$ cat src/rtl/mat_row_argmax_if.sv
// Purpose: bundles the score-matrix input and the argmax result output of mat_row_argmax.
// Latency: none; this is wiring only.
// Backpressure: input_mat_stb/input_mat_ack and output_stb/output_ack word handshakes.
interface mat_row_argmax_if #(
    parameter int M     = 1,
    parameter int P     = 1,
    parameter int IDX_W = (P > 1) ? $clog2(P) : 1
);
    logic [M-1:0][P-1:0][31:0] input_mat;
    logic                      input_mat_stb;
    logic                      input_mat_ack;
    logic [M-1:0][IDX_W-1:0]   output_idx;
    logic [M-1:0][31:0]        output_max;
    logic                      output_stb;
    logic                      output_ack;

    // Block side: consumes matrices, produces results.
    modport slave (
        input  input_mat, input_mat_stb, output_ack,
        output input_mat_ack, output_idx, output_max, output_stb
    );

    // Environment side: supplies matrices, consumes results.
    modport master (
        output input_mat, input_mat_stb, output_ack,
        input  input_mat_ack, output_idx, output_max, output_stb
    );
endinterface

$ cat src/rtl/mat_row_argmax.sv
// Purpose: per-row argmax over an M x P float32 matrix, one column per cycle, all rows in parallel.
// Latency: output_stb rises P+1 cycles after the input transfer cycle; one matrix per P+2 cycles at best.
// Backpressure: input_mat_ack held low from accept until the result is taken; results held while output_ack is low.
module mat_row_argmax #(
    parameter int M     = 1,
    parameter int P     = 1,
    parameter int IDX_W = (P > 1) ? $clog2(P) : 1
) (
    input  logic            clk,
    input  logic            rst,
    mat_row_argmax_if.slave bus
);
    localparam logic [IDX_W-1:0] LAST_COL = IDX_W'(P - 1);

    typedef enum logic [1:0] {GET_MAT, SCAN, PUT} state_t;

    state_t                    state_q, state_d;
    logic                      ack_q, ack_d;
    logic                      stb_q, stb_d;
    logic [IDX_W-1:0]          col_q, col_d;
    logic [M-1:0][P-1:0][31:0] mat_q, mat_d;
    logic [M-1:0][31:0]        cur_max_q, cur_max_d;
    logic [M-1:0][IDX_W-1:0]   cur_idx_q, cur_idx_d;
    logic [M-1:0][31:0]        out_max_q, out_max_d;
    logic [M-1:0][IDX_W-1:0]   out_idx_q, out_idx_d;
    logic [M-1:0][31:0]        step_max;
    logic [M-1:0][IDX_W-1:0]   step_idx;

    // Float "a > b" using sign/magnitude ordering; NaN never wins, but any number beats a held NaN.
    function automatic logic gt(input logic [31:0] a, input logic [31:0] b);
        logic a_nan;
        logic b_nan;
        a_nan = (a[30:23] == 8'hFF) && (a[22:0] != 23'd0);
        b_nan = (b[30:23] == 8'hFF) && (b[22:0] != 23'd0);
        if (a_nan)                                    gt = 1'b0;
        else if (b_nan)                               gt = 1'b1;
        else if (a[30:0] == 31'd0 && b[30:0] == 31'd0) gt = 1'b0;
        else if (a[31] != b[31])                      gt = ~a[31];
        else if (!a[31])                              gt = a[30:0] > b[30:0];
        else                                          gt = a[30:0] < b[30:0];
    endfunction

    // Running max/index after folding in the current column; column 0 seeds unconditionally.
    always_comb begin
        step_max = cur_max_q;
        step_idx = cur_idx_q;
        for (int r = 0; r < M; r++) begin
            if (col_q == '0 || gt(mat_q[r][col_q], cur_max_q[r])) begin
                step_max[r] = mat_q[r][col_q];
                step_idx[r] = col_q;
            end
        end
    end

    // Next-state and datapath updates for the accept / scan / present sequence.
    always_comb begin
        state_d   = state_q;
        ack_d     = ack_q;
        stb_d     = stb_q;
        col_d     = col_q;
        mat_d     = mat_q;
        cur_max_d = cur_max_q;
        cur_idx_d = cur_idx_q;
        out_max_d = out_max_q;
        out_idx_d = out_idx_q;
        case (state_q)
            GET_MAT: begin
                ack_d = 1'b1;
                if (ack_q && bus.input_mat_stb) begin
                    ack_d   = 1'b0;
                    mat_d   = bus.input_mat;
                    col_d   = '0;
                    state_d = SCAN;
                end
            end
            SCAN: begin
                cur_max_d = step_max;
                cur_idx_d = step_idx;
                if (col_q == LAST_COL) begin
                    // Last column's comparison lands directly in the output registers.
                    out_max_d = step_max;
                    out_idx_d = step_idx;
                    stb_d     = 1'b1;
                    state_d   = PUT;
                end else begin
                    col_d = col_q + IDX_W'(1);
                end
            end
            PUT: begin
                if (stb_q && bus.output_ack) begin
                    // Re-open the input immediately so a new matrix can land next cycle.
                    stb_d   = 1'b0;
                    ack_d   = 1'b1;
                    state_d = GET_MAT;
                end
            end
            default: state_d = GET_MAT;
        endcase
    end

    // State and datapath registers with synchronous reset.
    always_ff @(posedge clk) begin
        if (rst) begin
            state_q   <= GET_MAT;
            ack_q     <= 1'b0;
            stb_q     <= 1'b0;
            col_q     <= '0;
            mat_q     <= '0;
            cur_max_q <= '0;
            cur_idx_q <= '0;
            out_max_q <= '0;
            out_idx_q <= '0;
        end else begin
            state_q   <= state_d;
            ack_q     <= ack_d;
            stb_q     <= stb_d;
            col_q     <= col_d;
            mat_q     <= mat_d;
            cur_max_q <= cur_max_d;
            cur_idx_q <= cur_idx_d;
            out_max_q <= out_max_d;
            out_idx_q <= out_idx_d;
        end
    end

    assign bus.input_mat_ack = ack_q;
    assign bus.output_stb    = stb_q;
    assign bus.output_idx    = out_idx_q;
    assign bus.output_max    = out_max_q;
endmodule

$ cat src/flat_wrapper.sv
// flat-port wrapper written by rule: the top's interface ports become plain ports
module mat_row_argmax_flat 
#(
    parameter int M     = 1,
    parameter int P     = 1,
    parameter int IDX_W = (P > 1) ? $clog2(P) : 1
)
  (clk, rst, bus_input_mat, bus_input_mat_stb, bus_output_ack, bus_input_mat_ack, bus_output_idx, bus_output_max, bus_output_stb);
  mat_row_argmax_if #(.M(M), .P(P), .IDX_W(IDX_W)) bus_i ();
  input  logic clk;
  input  logic rst;
  input wire logic [$bits(bus_i.input_mat)-1:0] bus_input_mat;
  input wire logic [$bits(bus_i.input_mat_stb)-1:0] bus_input_mat_stb;
  input wire logic [$bits(bus_i.output_ack)-1:0] bus_output_ack;
  output wire logic [$bits(bus_i.input_mat_ack)-1:0] bus_input_mat_ack;
  output wire logic [$bits(bus_i.output_idx)-1:0] bus_output_idx;
  output wire logic [$bits(bus_i.output_max)-1:0] bus_output_max;
  output wire logic [$bits(bus_i.output_stb)-1:0] bus_output_stb;
  assign bus_i.input_mat = bus_input_mat;
  assign bus_i.input_mat_stb = bus_input_mat_stb;
  assign bus_i.output_ack = bus_output_ack;
  assign bus_input_mat_ack = bus_i.input_mat_ack;
  assign bus_output_idx = bus_i.output_idx;
  assign bus_output_max = bus_i.output_max;
  assign bus_output_stb = bus_i.output_stb;
  mat_row_argmax #(.M(M), .P(P), .IDX_W(IDX_W)) u_core (.clk(clk), .rst(rst), .bus(bus_i));
endmodule
$ cat config.mk
export PLATFORM = ihp-sg13g2
export DESIGN_NAME = mat_row_argmax_flat
export DESIGN_NICKNAME = d
export VERILOG_FILES = /design/src/rtl/mat_row_argmax_if.sv /design/src/rtl/mat_row_argmax.sv /design/src/flat_wrapper.sv
export SDC_FILE = /design/constraint.sdc
export NUM_CORES = 1
export LEC_CHECK = 0
export BUFFER_PORTS_ARGS = -buffer_cell sg13g2_buf_1
export CAP_MARGIN = 25
export CORE_MARGIN = 25
export CORE_UTILIZATION = 25
export CTS_CLUSTER_DIAMETER = 50
export DETAILED_ROUTE_END_ITERATION = 6
export SLEW_MARGIN = 25
export SYNTH_ARGS = -nofsm -noshare
export SYNTH_HDL_FRONTEND = slang
export SYNTH_SLANG_ARGS = --single-unit
$ cat constraint.sdc
create_clock -name clk -period 1.1 [get_ports clk]
set_input_delay 0.22 -clock clk [delete_from_list [all_inputs] [get_ports clk]]
set_output_delay 0.22 -clock clk [all_outputs]
set_load 0.03 [all_outputs]
Word level (Yosys, flattened, before mapping) --
Index checks and enable logic that the tools add are counted.
Storage, ports and cells: bits in registers 103, bits of input ports 36, word-level logic and storage cells 64
Cells by class: $add $sub $neg 1, $lt $le $gt $ge 3, equality and inequality tests 8, muxes and demuxes 21, bitwise logic cells 2, reduce and logical (&&, ||, !) cells 20
Operators with widths (count):
- 32-bit two-way mux | 2
- 31-bit logical NOT | 2
- 23-bit nonzero test | 2
- 31-bit greater-than comparator | 1
- 31-bit < comparator | 1
- 8-bit equality test, second input constant | 2
- 1-bit two-way mux | 12
- 2-bit AND reduction | 4
- 2-bit two-way mux | 3
- 1-bit case mux with 2 select lines | 3
- 2-bit case mux with 3 select lines | 1
- 3-bit AND reduction | 2
- 2-bit nonzero test | 3
- 1-bit logical AND | 5
- 2-bit by 1-bit != test with 1-bit output, second input constant | 2
- 2-bit by 1-bit equality test with 1-bit output, second input constant | 1
- 2-bit equality test, second input constant | 1
- 2-bit logical NOT | 1
- 2-bit != test, second input constant | 1
- 1-bit NOT | 2
- 1-bit adder, second input constant | 1
- 1-bit logical OR | 1
- 1-bit < comparator, second input constant | 1
- 1-bit != test | 1

Longest topological paths before layout --
Gate-level depths: netlist of run 1.
word-level depth 10, mapped depth 5

Worst setup path before layout of run 1 --
No wires, ideal clock.
path type reg-to-reg, start register u_core.ack_q (netlist: u_core.bus.input_mat_ack), end register u_core.mat_q[10] in the netlist's numbering, library setup time 0.122 ns, data arrival time 0.793 ns, path slack 0.185 ns, stages on the path, launching flop included 6, buffers on the path 2, period minus slack after synthesis 0.915 ns, path through dfrbpq_1 and2_1 and2_2 buf_8 buf_16 mux2_1
Between the ends: cells in the longest elaborated chain, start to end 2
Ends and longest elaborated chain:
- start, declared | line mat_row_argmax.sv:18 | logic ack_q, ack_d;
- start signal, assigned | line mat_row_argmax.sv:115 | ack_q <= ack_d;
- 1-bit logical AND | line mat_row_argmax.sv:69 | if (ack_q && bus.input_mat_stb) begin
- 2-bit AND reduction (no source line)
- end signal, assigned | line mat_row_argmax.sv:118 | mat_q <= mat_d;
- end, declared | line mat_row_argmax.sv:21 | logic [M-1:0][P-1:0][31:0] mat_q, mat_d;
Every way passes these cells. A chain may end at the register's enable or synchronous reset.

Worst setup path after layout of run 1 --
start register u_core.state_q[1], end register u_core.mat_q[16] in the netlist's numbering
Between the ends: cells in the longest elaborated chain, start to end 2
Ends and longest elaborated chain:
- start, declared | line mat_row_argmax.sv:17 | state_t state_q, state_d;
- start signal, assigned | line mat_row_argmax.sv:114 | state_q <= state_d;
- 2-bit logical NOT | line mat_row_argmax.sv:66 | case (state_q)
- 2-bit AND reduction (no source line)
Every way passes these cells.

==> impl_results.md, run 1 <==
* Maxcap violations at 0
* Final Hold Viols at 0
* Fin crit period at 0.997 ns
* Max VDD drop at 0.0138 V
* Commonest non-fill, non-tap cell in the layout: buf_1
* Status: finished with violations
* Crit path DAT at 1.17 ns
* Share of layout cells above drive strength 1 at 7.69%
* Rows at 39
* Worst hold start: bus_input_mat[25]
* Metal2 wire length at 6390 um
* Worst-path clk slew at 0.03 ns
* Post-synth top area share at 57.5%
* Crit path launch type: flop
* Syn_area_per_cell at 19.2 um2
* Setup crit end kind: flop
* Non-Filler Instances at 481
* Routability cong. at 0.484
* Unrepaired setup endpoints after global routing: no
* Tapcell Cnt at 0
* Final setup viols at 0
* Pwr dens at 916 nW/um2
* Initial antenna violation count at 0
* # nets final at 507
* HP Class: input port to flop
* Pins Over Slew Limit at 0
* Final Cycle Share at 90.6%
* Cell taking the most area after synthesis: dfrbpq_1
* Hold Buf Count CTS at 0
* Hold Crit Depth at 3
* Drt drc at 0
* Post-CTS setup buffer count at 0
* Largest net degree at the start of global routing at 17
* Netlist Area Pre-Place at 5800 um2
* First-pass GRT wire length at 17300 um
* Power Total at 6.95 mW
* Root Buffer: buf_8
* CTS resizes at 0
* Clock skew at 0.00363 ns
* Ant. Diodes at 0
* Clock Sink Count at 68
* Via count at 2237
* Hold_ws at 0.186 ns
* Critical path type: flop to flop
* GR Util All Layers at 3.83%
* Reg-to-Reg End: u_core.mat_q[16]
* Initial Utilization at 25.9%
* Hold endpoint: u_core.mat_q[25]
* Routed Metal3 length at 4690 um
* Setup TNS at 0 ns
* Vias/cell at 4.65
* Layout Area Growth over Synthesis at 30.9%
* Die Y-Extent at 202 um
* Launch point of the worst reg-to-reg path: u_core.state_q[1]
* Ports at 71
* Commonest cells after routing, fill and taps aside: buf_1, dfrbpq_1, tiehi
* Skew-Pair Late Insertion Delay at 0.29 ns
* Die Area at 40900 um2
* Worst slew margin at 92.8%
* Violations in the final reports: fanout limit
* F_max at 1.00 GHz
* Drt wl/cell at 23.1 um
* ANT nets after route at 0
* R2R depth at 4
* Design area at 7580 um2
* Area after DPL at 6770 um2
* TritonCTS buffer count at 17
* Number of global-route vias before repair at 2526
* Pleak at 957 nW
* Post-DP HPWL at 8990 um
* Core area at 22400 um2
* CP required at 1.27 ns
* DR WL Metal4 at 32 um
* Post-synth cell types at 22
* CTS tree: built
* Top cells by area, synth: dfrbpq_1, nor2b_1, mux2_1
* Sequential element share of the synthesized area at 57.5%
* Syn. warnings at 1
* Clock buffer depth at 2
* Dpl cells at 452
* Cells after synthesis at 302
* IO buf count at 69
* Pins over their fanout limit at 1
* Worst-path fanout max at 8
* Reg-to-reg slack, setup at 0.10 ns
* Iteration-0 DRC Markers at 67
* Die X at 202 um
* Pre-Repair DR Iteration Count at 4
* H-tree Lvls at 4
* #FFs+latches synth at 68
* Total Wirelength at 11100 um
* Slew @ Worst Pin at 0.180 ns
* Grt total ovfl at 0
==> metrics by stage <==
step                      utilization, %  setup WS (ns)
after global routing                33.9        0.00790
after CTS                           33.9         0.0826
final                               33.9          0.103
after detailed placement            30.3        -0.0257
after global placement              30.2         0.0582
after floorplan                        -          0.185
==> worst max-delay path, cell delays in order, from the launching register on <==
cell and delay [ns]:
dfrbpq_1 0.23, nor2_2 0.08, and2_2 0.20, buf_2 0.18, mux2_1 0.18
==> cell type report <==
type | instances | area, um2
Clock inverter | 12 | 65.3
Sequential cell | 68 | 3330
Fill cell | 1470 | 14800
Tie cell | 69 | 501
Multi-Input combinational cell | 206 | 2070
Inverter | 3 | 16.3
Timing Repair Buffer | 106 | 855
Clock buffer | 17 | 749
==> worst max-delay path by stage <==
| stage | from | endpoint | cells after the start |
|---|---|---|---|
| finish | u_core.state_q[1] | u_core.mat_q[16] | 4 |
| global route | u_core.state_q[1] | u_core.bus.output_max[10] | 5 |
| CTS | u_core.state_q[1] | u_core.mat_q[19] | 4 |
| detailed placement | rst | u_core.mat_q[31] | 6 |
| global placement | bus_input_mat_stb | u_core.mat_q[3] | 5 |
| floorplan | u_core.bus.input_mat_ack | u_core.mat_q[10] | 5 |
==> kinds of logic after synthesis <==
group                  share of synthesized area [%]
DFF                                             57.5
and+or+nand+nor                                 19.4
AOI/OAI and AO/OA                               6.11
buffers and inverters                           6.61
other                                          0.250
muxes                                           10.1
==> power by group <==
part           internal (mW)  switching [mW]  total [mW]
logic                  0.182           0.173       0.355
clock network           2.20           0.900        3.11
registers               3.46          0.0283        3.49
total                   5.84            1.10        6.95
==> cell usage after synthesis <==
cell type  instances
a21o_1             1
and2_1             2
buf_8              4
dfrbpq_1          68
and2_2             1
nand2_1           65
o21ai_1            2
nor2b_1           64
tiehi              1
a221oi_1           1
nand2b_1           1
buf_1              5
buf_16             3
buf_2             11
inv_1              3
nor2b_2            1
mux2_1            29
tielo              1
mux2_2             3
a21oi_1           34
nor2_2             1
nand3b_1           1
==> sequential cells by signal (all words and copies together) (netlist names) <==
register,flops
u_core.mat_q,32
u_core.bus.input_mat_ack,1
u_core.bus.output_max,32
u_core.state_q,2
u_core.bus.output_stb,1
==> per-layer routing <==
layer / global-route usage [%] / up-vias / part of all wire [%]
Metal5: 0 / - / 0
Metal2: 9.48 / 922 / 57
Metal4: 0 / 0 / 0.29
Metal1: - / 1307 / -
Metal3: 6.19 / 8 / 42
No activity file was read; power rests on OpenSTA's default activity.
==> inputs of run 2 (changes only) <==
--- a/config.mk
+++ b/config.mk
@@ -8,7 +8,7 @@
 export BUFFER_PORTS_ARGS = -buffer_cell sg13g2_buf_1
 export CAP_MARGIN = 25
 export CORE_MARGIN = 25
-export CORE_UTILIZATION = 25
+export CORE_UTILIZATION = 40
 export CTS_CLUSTER_DIAMETER = 50
 export DETAILED_ROUTE_END_ITERATION = 6
 export SLEW_MARGIN = 25
==> impl_results.md, run 2 (synthesis gave the netlist of run 1 again) <==
* Final Cycle Share at 88.3% (was 90.6%)
* Pins Over Slew Limit at 0 (unchanged)
* Violations in the final reports: fanout limit (unchanged)
* Commonest non-fill, non-tap cell in the layout: buf_1 (unchanged)
* Ports at 71 (unchanged)
* Pwr dens at 783 nW/um2 (was 916 nW/um2)
* Share of layout cells above drive strength 1 at 8.16% (was 7.69%)
* Crit path launch type: flop (unchanged)
* Status: finished with violations (unchanged)
* Number of global-route vias before repair at 2493 (was 2526)
* Worst-path clk slew at 0.03 ns (about the same)
* Design area at 7250 um2 (was 7580 um2)
* Root Buffer: buf_4 (was buf_8)
* Critical path type: flop to flop (unchanged)
* Multi-input gate area at 2070 um2 (unchanged)
* Worst-path fanout max at 8 (unchanged)
* Register area at 3330 um2 (unchanged)
* Fin crit period at 0.971 ns (was 0.997 ns)
* Initial antenna violation count at 0 (unchanged)
* Worst slew margin at 92.2% (was 92.8%)
* Unrepaired setup endpoints after global routing: no (unchanged)
* Layout Area Growth over Synthesis at 25.1% (was 30.9%)
* CTS resizes at 0 (unchanged)
* Drt drc at 0 (unchanged)
* Setup crit end kind: flop (unchanged)
* Post-DP HPWL at 8320 um (was 8990 um)
* Clock Sink Count at 68 (unchanged)
* TritonCTS buffer count at 17 (unchanged)
* Crit path DAT at 1.18 ns (was 1.17 ns)
* IO buf count at 69 (unchanged)
* Core area at 14000 um2 (was 22400 um2)
* Pins over their fanout limit at 1 (unchanged)
* Ant. Diodes at 0 (unchanged)
* Skew-Pair Late Insertion Delay at 0.34 ns (was 0.29 ns)
* Sequential Power Share at 61.2% (was 50.2%)
* Cell internal pwr at 4.77 mW (was 5.84 mW)
* Gate power share at 6.3% (was 5.1%)
* Vias/cell at 4.74 (was 4.65)
* Worst-path cell chain: nor2b_2, buf_8, buf_1, nand2_1, a21oi_1 (was nor2_2, and2_2, buf_2, mux2_1)
* Clock buffer depth at 2 (unchanged)
* Total Wirelength at 10500 um (was 11100 um)
* FILL cells at 827 (was 1470)
* Die Y-Extent at 170 um (was 202 um)
* Worst slack, placed at 0.0626 ns (was -0.0257 ns)
* Clock power share at 32.4% (was 44.7%)
* F_max at 1.03 GHz (was 1.00 GHz)
* H-tree Lvls at 4 (unchanged)
* Final setup viols at 0 (unchanged)
* Worst Path Buf+Inv at 2 (was 1)
* Worst hold start: bus_input_mat_stb (was bus_input_mat[25])
* CTS tree: built (unchanged)
* Slew @ Worst Pin at 0.195 ns (was 0.180 ns)
* CP max stage cell: dfrbpq_1 (unchanged)
* Final Hold Viols at 0 (unchanged)
* Routability cong. at 0.507 (was 0.484)
* Clock skew at 0.00349 ns (was 0.00363 ns)
* Largest net degree at the start of global routing at 17 (unchanged)
* # nets final at 504 (was 507)
* Iteration-0 DRC Markers at 67 (unchanged)
* Rows at 31 (was 39)
* Initial Utilization at 41.4% (was 25.9%)
* Pleak at 452 nW (was 957 nW)
* Max VDD drop at 0.0131 V (was 0.0138 V)
* CP required at 1.31 ns (was 1.27 ns)
* Worst Setup SP: u_core.state_q[0] (was u_core.state_q[1])
* ANT nets after route at 0 (unchanged)
* Maxcap violations at 0 (unchanged)
* Die X at 170 um (was 202 um)
* First-pass GRT wire length at 16300 um (was 17300 um)
* Launch point of the worst reg-to-reg path: u_core.state_q[0] (was u_core.state_q[1])
* Tapcell Cnt at 0 (unchanged)
* Setup ws final at 0.129 ns (was 0.103 ns)
* Post-CTS setup buffer count at 0 (unchanged)
* Area after DPL at 6790 um2 (was 6770 um2)
* HP Class: input port to flop (unchanged)
* GR Util All Layers at 5.16% (was 3.83%)
* Die Area at 29000 um2 (was 40900 um2)
* Sw frac at 16.0% (was 15.9%)
* CP delay by family, top: simple AND/OR/NAND/NOR gates (unchanged)
* Hold Buf Count CTS at 0 (unchanged)
* Grt total ovfl at 0 (unchanged)
* Net Sw Power at 0.911 mW (was 1.10 mW)
* Pre-Repair DR Iteration Count at 4 (unchanged)
* Via count at 2268 (was 2237)
* Largest stage delay on the critical path at 0.25 ns (was 0.23 ns)
* Setup TNS at 0 ns (unchanged)
* Drt wl/cell at 21.9 um (was 23.1 um)
* Commonest cells after routing, fill and taps aside: buf_1, dfrbpq_1, tiehi (unchanged)
run 2: path summary, 6_finish.rpt:
kind / slack, ns / endpoint / cells after the start
setup / recovery: 0.13 / u_core.bus.output_max[15] / 5
hold reg to reg: 0.29 / u_core.bus.output_max[8] / 2
setup reg to reg: 0.13 / u_core.bus.output_max[15] / 5
hold / removal: 0.13 / u_core.bus.input_mat_ack / 3
run 2: area by class of cell:
type                    instances  area share [%]
clock buffers                  17            5.40
clock inverters                12           0.901
inverters                       3           0.225
multi-input cells             206            28.5
flip-flops and latches         68            45.9
tie cells                      69            6.91
repair buffers                103            12.1
run 2: tightest hold or removal path: cells and delay by family:
| family | cells | cell delay (ns) |
|---|---|---|
| AND/OR/NAND/NOR | 1 | 0.09 |
| buffers and inverters | 1 | 0.05 |
| AO/OA/AOI/OAI | 1 | 0.07 |
run 2: metrics by stage:
step	instances	utilization, %	hold WS [ns]	total power, mW
floorplan	369	-	0.269	3.80
global placement	449	48.5	0.274	3.87
detailed placement	449	48.5	0.281	3.87
CTS	478	51.8	0.118	5.74
global route	478	51.8	0.115	5.89
finish	478	51.8	0.126	5.68
run 2: power by group through the flow:
stage	registers (mW)	logic [mW]	clock network, mW
after floorplan	3.52	0.284	0
after global placement	3.51	0.354	0
after detailed placement	3.51	0.359	0
after CTS	3.48	0.361	1.90
after global routing	3.48	0.398	2.01
final	3.48	0.359	1.84
run 2: routing by layer:
layer	global-route usage [%]	wire length (um)
Metal2	13.4	5990
Metal5	0	0
Metal4	0	33
Metal3	7.88	4460
==> inputs of run 3 (changes only) <==
==> constraint.sdc (replaced) <==
create_clock -name clk -period 1.1 [get_ports clk]
set_input_delay 0.11 -clock clk [delete_from_list [all_inputs] [get_ports clk]]
set_output_delay 0.11 -clock clk [all_outputs]
set_load 0.03 [all_outputs]
==> impl_results.md, run 3 (synthesis gave the netlist of run 1 again) <==
* Clock power share at 32.3% (was 32.4%)
* Reg-to-reg slack, setup at 0.11 ns (was 0.13 ns)
* Worst-path fanout max at 8 (unchanged)
* TritonCTS buffer count at 17 (unchanged)
* Reg-to-Reg End: u_core.mat_q[7] (was u_core.bus.output_max[15])
* Crit path launch type: flop (unchanged)
* Commonest cells after routing, fill and taps aside: buf_1, dfrbpq_1, tiehi (unchanged)
* HP Class: input port to flop (unchanged)
* Final setup viols at 0 (unchanged)
* Vias/cell at 4.66 (was 4.74)
* H-tree Lvls at 4 (unchanged)
* Critical path type: flop to flop (unchanged)
* Launch point of the worst reg-to-reg path: u_core.state_q[1] (was u_core.state_q[0])
* Hold Crit Depth at 3 (unchanged)
* Clock Sink Count at 68 (unchanged)
* Fin crit period at 0.995 ns (was 0.971 ns)
* Drt drc at 0 (unchanged)
* GR Util All Layers at 4.99% (was 5.16%)
* Drt wl/cell at 21.0 um (was 21.9 um)
* R2R depth at 5 (unchanged)
* CTS tree: built (unchanged)
* CP required at 1.31 ns (about the same)
* Clock skew at 0.00333 ns (was 0.00349 ns)
* Ant. Diodes at 0 (unchanged)
* Final Hold Viols at 0 (unchanged)
* Initial antenna violation count at 0 (unchanged)
* Post-DP HPWL at 8220 um (was 8320 um)
* Pre-Repair DR Iteration Count at 4 (unchanged)
* Final Cycle Share at 90.4% (was 88.3%)
* Initial Utilization at 41.4% (unchanged)
* Hold endpoint: u_core.mat_q[13] (was u_core.bus.input_mat_ack)
* Hold_ws at 0.0312 ns (was 0.126 ns)
* Tapcell Cnt at 0 (unchanged)
* Iteration-0 DRC Markers at 82 (was 67)
* Die Y-Extent at 170 um (unchanged)
* FILL cells at 837 (was 827)
* Unrepaired setup endpoints after global routing: no (unchanged)
* Skew-Pair Late Insertion Delay at 0.33 ns (was 0.34 ns)
* Pleak at 451 nW (was 452 nW)
* Rows at 31 (unchanged)
* Layout Area Growth over Synthesis at 24.3% (was 25.1%)
* Setup crit end kind: flop (unchanged)
* # nets final at 509 (was 504)
* Design area at 7200 um2 (was 7250 um2)
* Core area at 14000 um2 (unchanged)
* Power Total at 5.65 mW (was 5.68 mW)
* Commonest non-fill, non-tap cell in the layout: buf_1 (unchanged)
* Worst slew margin at 92.4% (was 92.2%)
* Worst-path clk slew at 0.03 ns (about the same)
* Pins Over Slew Limit at 0 (unchanged)
* Sw frac at 15.8% (was 16.0%)
* Violations in the final reports: fanout limit (unchanged)
* First-pass GRT wire length at 15900 um (was 16300 um)
* Setup ws final at 0.105 ns (was 0.129 ns)
* Largest net degree at the start of global routing at 17 (unchanged)
* Routability cong. at 0.503 (was 0.507)
* ANT nets after route at 0 (unchanged)
* Number of global-route vias before repair at 2464 (was 2493)
* Pwr dens at 784 nW/um2 (was 783 nW/um2)
* Cell internal pwr at 4.76 mW (was 4.77 mW)
* Gate power share at 6.1% (was 6.3%)
* Total Wirelength at 10100 um (was 10500 um)
* Worst Setup SP: u_core.state_q[1] (was u_core.state_q[0])
* Sequential Power Share at 61.5% (was 61.2%)
* Max VDD drop at 0.00777 V (was 0.0131 V)
* Maxcap violations at 0 (unchanged)
* Clock buffer depth at 2 (unchanged)
* Area after DPL at 6750 um2 (was 6790 um2)
* Die X at 170 um (unchanged)
* Setup TNS at 0 ns (unchanged)
* Status: finished with violations (unchanged)
* Slew @ Worst Pin at 0.190 ns (was 0.195 ns)
* Pins over their fanout limit at 1 (unchanged)
* Via count at 2253 (was 2268)
* Share of layout cells above drive strength 1 at 7.45% (was 8.16%)
* Worst slack, placed at 0.0980 ns (was 0.0626 ns)
* Die Area at 29000 um2 (unchanged)
* Hold Buf Count CTS at 0 (unchanged)
* Ports at 71 (unchanged)
* Root Buffer: buf_4 (unchanged)
* Grt total ovfl at 0 (unchanged)
* Net Sw Power at 0.895 mW (was 0.911 mW)
* F_max at 1.01 GHz (was 1.03 GHz)
* Crit path DAT at 1.21 ns (was 1.18 ns)
* IO buf count at 69 (unchanged)
* Worst hold start: bus_input_mat[13] (was bus_input_mat_stb)
-- run 3: changes by cell type in the layout (fill, tap and decap cells not counted), sizes merged --
cell  delta
buf      +5
-- run 3: final cells by class --
class / instances / area (um2) / area share [%]
sequential: 68 / 3330 / 46.2
timing repair buffer: 108 / 833 / 11.6
multi-input combinational: 206 / 2070 / 28.7
inverter: 3 / 16.3 / 0.227
clock buffer: 17 / 392 / 5.44
tie: 69 / 501 / 6.95
clock inverter: 12 / 65.3 / 0.907
-- run 3: power by group through the flow --
| stage | clock network [mW] | registers, mW | logic (mW) |
|---|---|---|---|
| 3_5_place_dp | 0 | 3.51 | 0.347 |
| 5_1_grt | 2.00 | 3.48 | 0.386 |
| 6_report | 1.83 | 3.48 | 0.346 |
| 3_3_place_gp | 0 | 3.51 | 0.342 |
| 4_1_cts | 1.88 | 3.48 | 0.349 |
| 2_1_floorplan | 0 | 3.52 | 0.284 |
-- run 3: repair_timing --
action,in CTS,in global routing
setup endpoints to repair,0,1
gates resized for setup,0,1
setup buffers,0,0
-- run 3: how the worst max path moves through the flow --
stage                                            to  slack, ns  depth (start not counted)
after floorplan                    u_core.mat_q[10]       0.18                          5
after global placement    u_core.bus.output_max[26]       0.14                          5
after detailed placement            u_core.mat_q[7]        0.1                          5
after CTS                 u_core.bus.output_max[26]       0.09                          5
after global routing                u_core.mat_q[7]       0.04                          5
final                               u_core.mat_q[7]       0.11                          5
-- run 3: stage by stage --
step	util (%)	cells
final	51.4	483
after global routing	51.4	483
after CTS	51.4	483
after detailed placement	48.2	454
after global placement	48.2	454
after floorplan	-	369
-- run 3: layer usage --
layer | global-route usage, % | up-vias | wire length, um
Metal4 | 0 | 0 | 55
Metal5 | 0 | - | 0
Metal1 | - | 1311 | -
Metal2 | 12.9 | 928 | 5740
Metal3 | 7.70 | 14 | 4340
-- run 3: worst max-delay path, cell delays in order, from the launching register on --
cell,delay [ns]
dfrbpq_1,0.23
nor2_2,0.08
and2_2,0.17
buf_8,0.11
buf_4,0.12
mux2_1,0.17
